**config.mk**
```make
export PLATFORM = ihp-sg13g2
export DESIGN_NAME = mem_stage_sram_flat
export DESIGN_NICKNAME = d
export VERILOG_FILES = /design/src/rtl/mem_stage_sram_if.sv /design/src/rtl/mem_stage_sram.sv /design/src/flat_wrapper.sv
export SDC_FILE = /design/constraint.sdc
export NUM_CORES = 1
export LEC_CHECK = 0
export BUFFER_PORTS_ARGS = -buffer_cell sg13g2_buf_2
export CAP_MARGIN = 20
export CORE_UTILIZATION = 33
export CTS_BUF_LIST = sg13g2_buf_4
export CTS_CLUSTER_SIZE = 7
export DETAILED_ROUTE_END_ITERATION = 6
export PLACE_DENSITY = 0.59
export SYNTH_ARGS = -nofsm -noshare
export SYNTH_HDL_FRONTEND = slang
export SYNTH_SLANG_ARGS = --single-unit
```
**constraint.sdc**
```tcl
create_clock -name clk -period 2.7 [get_ports clk]
set_input_delay 0.135 -clock clk [delete_from_list [all_inputs] [get_ports clk]]
set_output_delay 0.135 -clock clk [all_outputs]
set_load 0.02 [all_outputs]
```
**src/rtl/mem_stage_sram_if.sv**
```systemverilog
// SRAM port bundle between the memory stage (master) and a 16-bit
// asynchronous SRAM (slave).
interface mem_stage_sram_if #(
    parameter int AW = 18
);
    logic [AW-1:0] sram_addr;
    logic [15:0]   sram_wdata;
    logic [15:0]   sram_rdata;
    logic          sram_we_n;
    logic          sram_oe_n;

    modport master (
        output sram_addr,
        output sram_wdata,
        output sram_we_n,
        output sram_oe_n,
        input  sram_rdata
    );

    modport slave (
        input  sram_addr,
        input  sram_wdata,
        input  sram_we_n,
        input  sram_oe_n,
        output sram_rdata
    );
endinterface

```
**src/rtl/mem_stage_sram.sv**
```systemverilog
// Memory stage of the 32-bit pipeline. Word loads/stores are split into two
// half-word SRAM accesses (LO then HI); the pipeline is held with freeze
// until the access completes, then the MEM/WB register captures the result.
//
// state | meaning
// ------+----------------------------------------------------------
// IDLE  | no access in flight; a request starts the LO half
// LO    | SRAM driven with the low half-word address/data
// HI    | SRAM driven with the high half-word address/data
// DONE  | access complete, freeze dropped so MEM/WB can load
module mem_stage_sram #(
    parameter logic [31:0] BASE_ADDR   = 32'd1024,
    parameter int          AW          = 18,
    parameter int          WAIT_CYCLES = 1
) (
    input  logic        clk,
    input  logic        rst,

    input  logic        WB_EN,
    input  logic        MEM_R_EN,
    input  logic        MEM_W_EN,
    input  logic [31:0] alu_res,
    input  logic [31:0] val_rm,
    input  logic [3:0]  dest,

    output logic        freeze,

    output logic        WB_EN_OUT,
    output logic        MEM_R_EN_OUT,
    output logic [31:0] alu_res_out,
    output logic [31:0] mem_data_out,
    output logic [3:0]  dest_out,

    output logic [3:0]  MEM_dst,
    output logic        MEM_WB_EN,

    mem_stage_sram_if.master sram
);

    typedef enum logic [1:0] {
        S_IDLE = 2'd0,
        S_LO   = 2'd1,
        S_HI   = 2'd2,
        S_DONE = 2'd3
    } state_t;

    typedef struct packed {
        logic [AW-1:0] addr;
        logic [15:0]   wdata;
        logic          we_n;
        logic          oe_n;
    } drive_t;

    localparam logic [2:0] WAIT_C = 3'(WAIT_CYCLES);

    state_t        state;
    logic [2:0]    cnt;
    logic [31:0]   rd_buf;
    drive_t        drv;

    logic          req;
    logic          is_read;
    logic [AW-1:0] addr_lo;
    logic [AW-1:0] addr_hi;

    function automatic drive_t drv_idle();
        drive_t d;
        d.addr  = '0;
        d.wdata = '0;
        d.we_n  = 1'b1;
        d.oe_n  = 1'b1;
        return d;
    endfunction

    // Reads enable the output driver only; writes drive data and strobe WE.
    function automatic drive_t drv_half(input logic [AW-1:0] a,
                                        input logic [15:0]   d_in,
                                        input logic          rd);
        drive_t d;
        d.addr  = a;
        d.wdata = rd ? 16'h0000 : d_in;
        d.we_n  = rd;
        d.oe_n  = ~rd;
        return d;
    endfunction

    // Request decode and half-word address generation. The word offset is
    // (alu_res - BASE_ADDR) >> 2; shifting by one and clearing bit 0 yields
    // the LO half-word address directly, wrapping modulo 2^AW.
    always_comb begin
        req     = MEM_R_EN | MEM_W_EN;
        is_read = MEM_R_EN;
        addr_lo = AW'((alu_res - BASE_ADDR) >> 1) & ~AW'(1);
        addr_hi = addr_lo | AW'(1);
        freeze  = req & (state != S_DONE) & ~rst;
    end

    assign MEM_dst   = dest;
    assign MEM_WB_EN = WB_EN;

    assign sram.sram_addr  = drv.addr;
    assign sram.sram_wdata = drv.wdata;
    assign sram.sram_we_n  = drv.we_n;
    assign sram.sram_oe_n  = drv.oe_n;

    // Access sequencer; SRAM drive is registered and set up on the edge that
    // enters each half, so it is valid for the whole LO/HI window.
    always_ff @(posedge clk) begin
        if (rst) begin
            state  <= S_IDLE;
            cnt    <= 3'd0;
            rd_buf <= 32'h0;
            drv    <= drv_idle();
        end else begin
            case (state)
                S_IDLE: begin
                    if (req) begin
                        state <= S_LO;
                        cnt   <= 3'd0;
                        drv   <= drv_half(addr_lo, val_rm[15:0], is_read);
                    end
                end
                S_LO: begin
                    if (cnt == WAIT_C) begin
                        if (is_read) begin
                            rd_buf[15:0] <= sram.sram_rdata;
                        end
                        state <= S_HI;
                        cnt   <= 3'd0;
                        drv   <= drv_half(addr_hi, val_rm[31:16], is_read);
                    end else begin
                        cnt <= cnt + 3'd1;
                    end
                end
                S_HI: begin
                    if (cnt == WAIT_C) begin
                        if (is_read) begin
                            rd_buf[31:16] <= sram.sram_rdata;
                        end
                        state <= S_DONE;
                        cnt   <= 3'd0;
                        drv   <= drv_idle();
                    end else begin
                        cnt <= cnt + 3'd1;
                    end
                end
                S_DONE: begin
                    state <= S_IDLE;
                end
                default: begin
                    state <= S_IDLE;
                    cnt   <= 3'd0;
                    drv   <= drv_idle();
                end
            endcase
        end
    end

    // MEM/WB pipeline register; a bubble is inserted while the stage is frozen.
    always_ff @(posedge clk) begin
        if (rst || freeze) begin
            WB_EN_OUT    <= 1'b0;
            MEM_R_EN_OUT <= 1'b0;
            alu_res_out  <= 32'h0;
            mem_data_out <= 32'h0;
            dest_out     <= 4'h0;
        end else begin
            WB_EN_OUT    <= WB_EN;
            MEM_R_EN_OUT <= MEM_R_EN;
            alu_res_out  <= alu_res;
            mem_data_out <= MEM_R_EN ? rd_buf : 32'h0;
            dest_out     <= dest;
        end
    end

endmodule

```
**src/flat_wrapper.sv**
```systemverilog
// flat-port wrapper written by rule: the top's interface ports become plain ports
module mem_stage_sram_flat 
#(
    parameter logic [31:0] BASE_ADDR   = 32'd1024,
    parameter int          AW          = 18,
    parameter int          WAIT_CYCLES = 1
)
  (clk, rst, WB_EN, MEM_R_EN, MEM_W_EN, alu_res, val_rm, dest, freeze, WB_EN_OUT, MEM_R_EN_OUT, alu_res_out, mem_data_out, dest_out, MEM_dst, MEM_WB_EN, sram_sram_addr, sram_sram_wdata, sram_sram_we_n, sram_sram_oe_n, sram_sram_rdata);
  mem_stage_sram_if #(.AW(AW)) sram_i ();
  input  logic clk;
  input  logic rst;
  input  logic WB_EN;
  input  logic MEM_R_EN;
  input  logic MEM_W_EN;
  input  logic [31:0] alu_res;
  input  logic [31:0] val_rm;
  input  logic [3:0] dest;
  output logic freeze;
  output logic WB_EN_OUT;
  output logic MEM_R_EN_OUT;
  output logic [31:0] alu_res_out;
  output logic [31:0] mem_data_out;
  output logic [3:0] dest_out;
  output logic [3:0] MEM_dst;
  output logic MEM_WB_EN;
  output wire logic [$bits(sram_i.sram_addr)-1:0] sram_sram_addr;
  output wire logic [$bits(sram_i.sram_wdata)-1:0] sram_sram_wdata;
  output wire logic [$bits(sram_i.sram_we_n)-1:0] sram_sram_we_n;
  output wire logic [$bits(sram_i.sram_oe_n)-1:0] sram_sram_oe_n;
  input wire logic [$bits(sram_i.sram_rdata)-1:0] sram_sram_rdata;
  assign sram_sram_addr = sram_i.sram_addr;
  assign sram_sram_wdata = sram_i.sram_wdata;
  assign sram_sram_we_n = sram_i.sram_we_n;
  assign sram_sram_oe_n = sram_i.sram_oe_n;
  assign sram_i.sram_rdata = sram_sram_rdata;
  mem_stage_sram #(.BASE_ADDR(BASE_ADDR), .AW(AW), .WAIT_CYCLES(WAIT_CYCLES)) u_core (.clk(clk), .rst(rst), .WB_EN(WB_EN), .MEM_R_EN(MEM_R_EN), .MEM_W_EN(MEM_W_EN), .alu_res(alu_res), .val_rm(val_rm), .dest(dest), .freeze(freeze), .WB_EN_OUT(WB_EN_OUT), .MEM_R_EN_OUT(MEM_R_EN_OUT), .alu_res_out(alu_res_out), .mem_data_out(mem_data_out), .dest_out(dest_out), .MEM_dst(MEM_dst), .MEM_WB_EN(MEM_WB_EN), .sram(sram_i));
endmodule
```
# Yosys cells after proc, flatten, opt, wreduce, memory -nomap -nowiden
# Index checks and enable logic that the tools add are counted.
[totals]
ff_bits = 143
inputBits = 89
output_inout_bits = 112
word_cells = 52
[op_classes]
n_addsub = 2
eq_ne = 8
n_mux = 13
bitwise_logic = 5
n_reduce_logical = 11
[ops]
columns = ["cell", "n"]
rows = [
  ["$mux 36", 3],
  ["$pmux 36 s3", 1],
  ["$mux 16", 2],
  ["$sub 19x11->19 const B", 1],
  ["$reduce_and 3->1", 3],
  ["$pmux 2 s4", 1],
  ["$mux 2", 3],
  ["$mux 3", 2],
  ["$ne 2x1->1 const B", 3],
  ["$pmux 3 s2", 1],
  ["$eq 2x2->1 const B", 2],
  ["$reduce_and 4->1", 1],
  ["$reduce_or 2->1", 2],
  ["$add 3x1->3 const B", 1],
  ["$eq 3x1->1 const B", 1],
  ["$reduce_bool 3->1", 1],
  ["$and 1x1->1", 2],
  ["$eq 2x1->1 const B", 1],
  ["$logic_not 2->1", 1],
  ["$ne 2x2->1 const B", 1],
  ["$not 1->1", 2],
  ["$reduce_and 2->1", 1],
  ["$reduce_bool 2->1", 1],
  ["$logic_or 1x1->1", 1],
  ["$or 1x1->1", 1],
]

# Logic depth before layout (Yosys ltp)
[depth]
word_depth = 5
depth_mapped = 9
ltp_nobuf = 4

# Worst setup path after synthesis
# No wires, ideal clock.
[synth_timing]
kind = "reg-to-reg"
from = "register u_core.state[0]"
to = "register u_core.drv, in the netlist u_core.sram.sram_wdata[4]"
setup_ns = 0.128
arrival_ns = 1.014
t_required_ns = 2.572
setup_slack_ns = 1.559
path_stages_with_launch = 10
path_buffers = 5
period_less_slack_ns = 1.141
path_cell_list = "dfrbpq_1 > buf_16 > and2_1 > buf_2 > or2_1 > buf_2 > buf_8 > buf_4 > or4_1 > a21oi_1"
[synth_via]
elab_chain_len = 3
elab_cells_between_ends = 9
cone_classes = "eq/ne (5); mux (1); reduce/logical (3)"
[synth_rtl]
columns = ["element", "line_no", "source"]
rows = [
  ["from (decl)", "mem_stage_sram.sv:56", "state_t state;"],
  ["from (signal assigned)", "mem_stage_sram.sv:110", "state <= S_IDLE;"],
  ["from (signal assigned)", "mem_stage_sram.sv:118", "state <= S_LO;"],
  ["from (signal assigned)", "mem_stage_sram.sv:128", "state <= S_HI;"],
  ["$eq 2x2->1, or another cell as far along", "mem_stage_sram.sv:115", "case (state)"],
  ["$ne 2x1->1 (no line) / $reduce_bool 3->1 (equally long branches)", "-", ""],
  ["$reduce_and 4->1 (no line)", "-", ""],
  ["to (signal assigned)", "mem_stage_sram.sv:113", "drv <= drv_idle();"],
  ["to (signal assigned)", "mem_stage_sram.sv:120", "drv <= drv_half(addr_lo, val_rm[15:0], is_read);"],
  ["to (signal assigned)", "mem_stage_sram.sv:130", "drv <= drv_half(addr_hi, val_rm[31:16], is_read);"],
  ["to (decl)", "mem_stage_sram.sv:59", "drive_t drv;"],
]
# Parallel ways exist; a longest one is shown, timed or not.
# A chain may end at the register's enable or synchronous reset.

# Worst setup path in the final report
[layout_timing]
from = "register u_core.state[0]"
to = "register u_core.drv, in the netlist u_core.sram.sram_addr[13]"
# The elaborated chain is that of the path after synthesis.

==> flow_summary.json <==
{
  "final_net_count": 1117,
  "drt-pass1-iter-count": 4,
  "die-width_microns": 220.9,
  "placeableCoreArea_sq_mm": 0.03362,
  "rsz0062_at_grt": "no",
  "yosysWarningCount": 1,
  "leakage_nw": 1196,
  "syn_area_sq_mm": 0.01141,
  "io_pins": 201,
  "grt_pass1_wl_microns": 36950,
  "clk_path_buf_depth": 3,
  "gp_congestion": 0.5352,
  "buffer_ports.inserted": 200,
  "initial_util_pct": 33.93,
  "cts.sink_count": 143,
  "total_negative_setup_slacks_ps": 0,
  "synth_cell_types": 34,
  "run_status": "finished, violations left",
  "finish.utilization_pct": 46.75,
  "worst_ep_arrival_time_ps": 1840,
  "insertion_delay_ps": 400,
  "critPathMaxStageDelay_ps": 220,
  "drt_iter0_drc": 238,
  "detail_route.drc_violations": 0,
  "violations": "max-fanout violations",
  "cts_repair_resizes": 0,
  "critical-path-top-cell-by-count": "sg13g2_buf_1",
  "critical_path_class": "reg2reg",
  "layout-area-overhead-vs-synth_pct": 37.78,
  "detail_route.wirelength_microns": 24610,
  "fp.dieH_microns": 220.9,
  "vias": 5054,
  "worstPathMaxFanout": 8,
  "req_time_crit_path_ps": 2960,
  "worstMarginPinSlew_ps": 502.8,
  "drv_fanout": 1,
  "grt_pass1_vias": 5398,
  "slew_headroom_pct": 79.95,
  "tap_cells": 0,
  "cts.htree.levels": 5,
  "clock-skew-final_ps": 13.34,
  "slew_viol_final": 0,
  "cp-start-kind": "flop",
  "maximum_ir_drop_on_the_vdd_rail_mv": 4.716,
  "wire_per_inst_microns": 23.64,
  "fp.dieArea_sq_mm": 0.04881,
  "layout_setup_ws_ps": 1123,
  "number_of_antenna_violations_at_the_first_check_in_global_routing": 0,
  "clk_transition_reported_paths_ps": 40,
  "clockRootBuffer": "sg13g2_buf_4",
  "fin_crit_sh_pct": 58.42,
  "slowest_stage": "sg13g2_dfrbpq_1",
  "tritoncts": "done",
  "drt-vias-per-instance": 4.855,
  "hold_class": "in2reg",
  "total_of_max_cap_violations": 0,
  "synthCells": 581,
  "placement_rows": 48,
  "insertedDiodeCount": 0,
  "ys_ff_latch": 143,
  "grt_start_max_net_pins": 17,
  "syn-mean-instance-area_sq_um": 19.63,
  "detailed_place_hpwl_microns": 18680,
  "dominantRegCellSynth": "sg13g2_dfrbpq_1",
  "power-per-cell-area_mw_per_mm2": 296.9,
  "synth-seq-area-share_pct": 61.42,
  "setup_fix_buffers_added_after_clock_tree_synthesis": 0,
  "drive_above_1_share_pct": 26.32,
  "grt-ovfl-total": 0,
  "pre_cts_slack_ps": 1162,
  "critical_path.cell_chain": "buf_1 -> nor4_1 -> or2_1 -> buf_1 -> buf_1 -> buf_1 -> o21ai_1 -> a21oi_1",
  "time_the_worst_path_needs_with_i_o_delays_and_setup_ps": 1577,
  "global_route.usage.total_pct": 6.677,
  "crit_path_end_kind": "flop",
  "max_freq_mhz": 633.9,
  "setup_viol": 0,
  "postRouteAntennaNets": 0,
  "cts_buffers": 49,
  "final_hold_viol_count": 0
}
layer usage:
metal	share of wire (%)	up-vias	routed length, microns	track usage, %
Metal2	56	2190	13880	17.05
Metal3	42	31	10450	10.33
Metal1	-	2833	-	-
Metal5	0	-	0	0
Metal4	1.1	0	267	0
logic make-up (layout without fill, tap and decap cells):
group,after synthesis,count (layout),synth area share [%]
AND/OR/NAND/NOR,206,206,17.34
multiplexers,16,16,2.545
flip-flops,143,143,61.42
AO/OA/AOI/OAI,133,133,11.38
buffers and inverters,74,392,6.235
XOR/XNOR,8,8,1.018
other,1,143,0.06363
registers in the layout, indices dropped and copies added, names as in the netlist, 2 cells and up:
register / count
u_core.alu_res_out: 32
u_core.cnt: 3
u_core.dest_out: 4
u_core.mem_data_out: 32
u_core.rd_buf: 32
u_core.sram.sram_addr: 18
u_core.sram.sram_wdata: 16
u_core.state: 2
power breakdown:
| group | total [W] | switching (W) | internal (W) |
|---|---|---|---|
| sequential | 0.00298 | 0.0000244 | 0.00295 |
| clock | 0.00124 | 0.000564 | 0.000678 |
| combinational | 0.000448 | 0.000243 | 0.000204 |
| total | 0.00467 | 0.000831 | 0.00383 |
cells in the mapped netlist (3+ instances only):
| master | instances | area, sq um |
|---|---|---|
| sg13g2_xnor2_1 | 4 | 58.06 |
| sg13g2_and2_1 | 71 | 644.1 |
| sg13g2_nor2b_1 | 9 | 81.65 |
| sg13g2_inv_1 | 15 | 81.65 |
| sg13g2_nand4_1 | 4 | 43.55 |
| sg13g2_buf_8 | 3 | 70.76 |
| sg13g2_buf_2 | 18 | 163.3 |
| sg13g2_mux2_1 | 16 | 290.3 |
| sg13g2_a22oi_1 | 17 | 184.4 |
| sg13g2_o21ai_1 | 44 | 399.2 |
| sg13g2_a21oi_2 | 10 | 145.2 |
| sg13g2_nand2_2 | 10 | 108.9 |
| sg13g2_or3_1 | 15 | 190.5 |
| sg13g2_buf_1 | 30 | 217.7 |
| sg13g2_dfrbpq_1 | 143 | 7005 |
| sg13g2_xor2_1 | 4 | 58.06 |
| sg13g2_nand2_1 | 59 | 428.2 |
| sg13g2_or4_1 | 17 | 246.8 |
| sg13g2_buf_4 | 6 | 87.09 |
| sg13g2_nor2_1 | 6 | 43.55 |
| sg13g2_a21oi_1 | 60 | 544.3 |
path summary, 6_finish.rpt:
path,to,cells after the start,from,slack (ps)
max,u_core.sram.sram_addr[13],8,u_core.state[0],1120
min,u_core.sram.sram_wdata[10],4,val_rm[10],40
min reg2reg,u_core.mem_data_out[9],1,u_core.rd_buf[9],270
max reg2reg,u_core.sram.sram_addr[13],8,u_core.state[0],1120
worst max-delay path: cells and delay by family (launching register included):
kind | cells | cell delay [ps]
buffers and inverters | 4 | 720
AND/OR/NAND/NOR | 2 | 350
flip-flops | 1 | 220
AO/OA/AOI/OAI | 2 | 160
through the flow:
stage | cells | total power, W | hold WS [ps] | instance area [sq um]
3_5_place_dp | 924 | 0.003408 | 258.4 | 14060
6_report | 1041 | 0.004666 | 44.02 | 15720
4_1_cts | 1041 | 0.004704 | 28.62 | 15720
2_1_floorplan | 723 | 0.003272 | 221.5 | 12440
3_3_place_gp | 924 | 0.003407 | 260.6 | 14060
5_1_grt | 1041 | 0.004854 | 18.80 | 15720
final cells by class:
| type | instances | area, sq um |
|---|---|---|
| fillers | 2022 | 17900 |
| flip-flops and latches | 143 | 7005 |
| multi-input cells | 363 | 3683 |
| repair buffers | 313 | 3115 |
| tie cells | 143 | 1038 |
| clock buffers | 49 | 711.2 |
| clock inverters | 15 | 81.65 |
| inverters | 15 | 81.65 |
placed cells by master, fill, tap and decap left out:
cell,netlist,routed
sg13g2_a21o_1,2,2
sg13g2_a21oi_1,60,60
sg13g2_a21oi_2,10,10
sg13g2_a22oi_1,17,17
sg13g2_and2_1,71,71
sg13g2_and4_1,1,1
sg13g2_buf_1,30,60
sg13g2_buf_2,18,200
sg13g2_buf_4,6,49
sg13g2_dfrbpq_1,143,143
sg13g2_dlygate4sd3_1,0,53
sg13g2_inv_1,15,30
sg13g2_mux2_1,16,16
sg13g2_nand2_1,59,59
sg13g2_nand2_2,10,10
sg13g2_nand2b_1,2,2
sg13g2_nand2b_2,1,1
sg13g2_nand3b_1,1,1
sg13g2_nand4_1,4,4
sg13g2_nor2_1,6,6
sg13g2_nor2b_1,9,9
sg13g2_nor2b_2,1,1
sg13g2_nor3_1,2,2
sg13g2_nor3_2,1,1
sg13g2_nor4_1,2,2
sg13g2_nor4_2,2,2
sg13g2_o21ai_1,44,44
sg13g2_or2_1,2,2
sg13g2_or3_1,15,15
sg13g2_or4_1,17,17
sg13g2_tiehi,1,143
sg13g2_xnor2_1,4,4
sg13g2_xor2_1,4,4
repair_timing:
item / in CTS / in global routing
hold buffers: 53 / 0
hold endpoints to repair: 80 / 0
setup endpoints to repair: 0 / 0
Note: power is estimated with default switching activity, not from simulation.
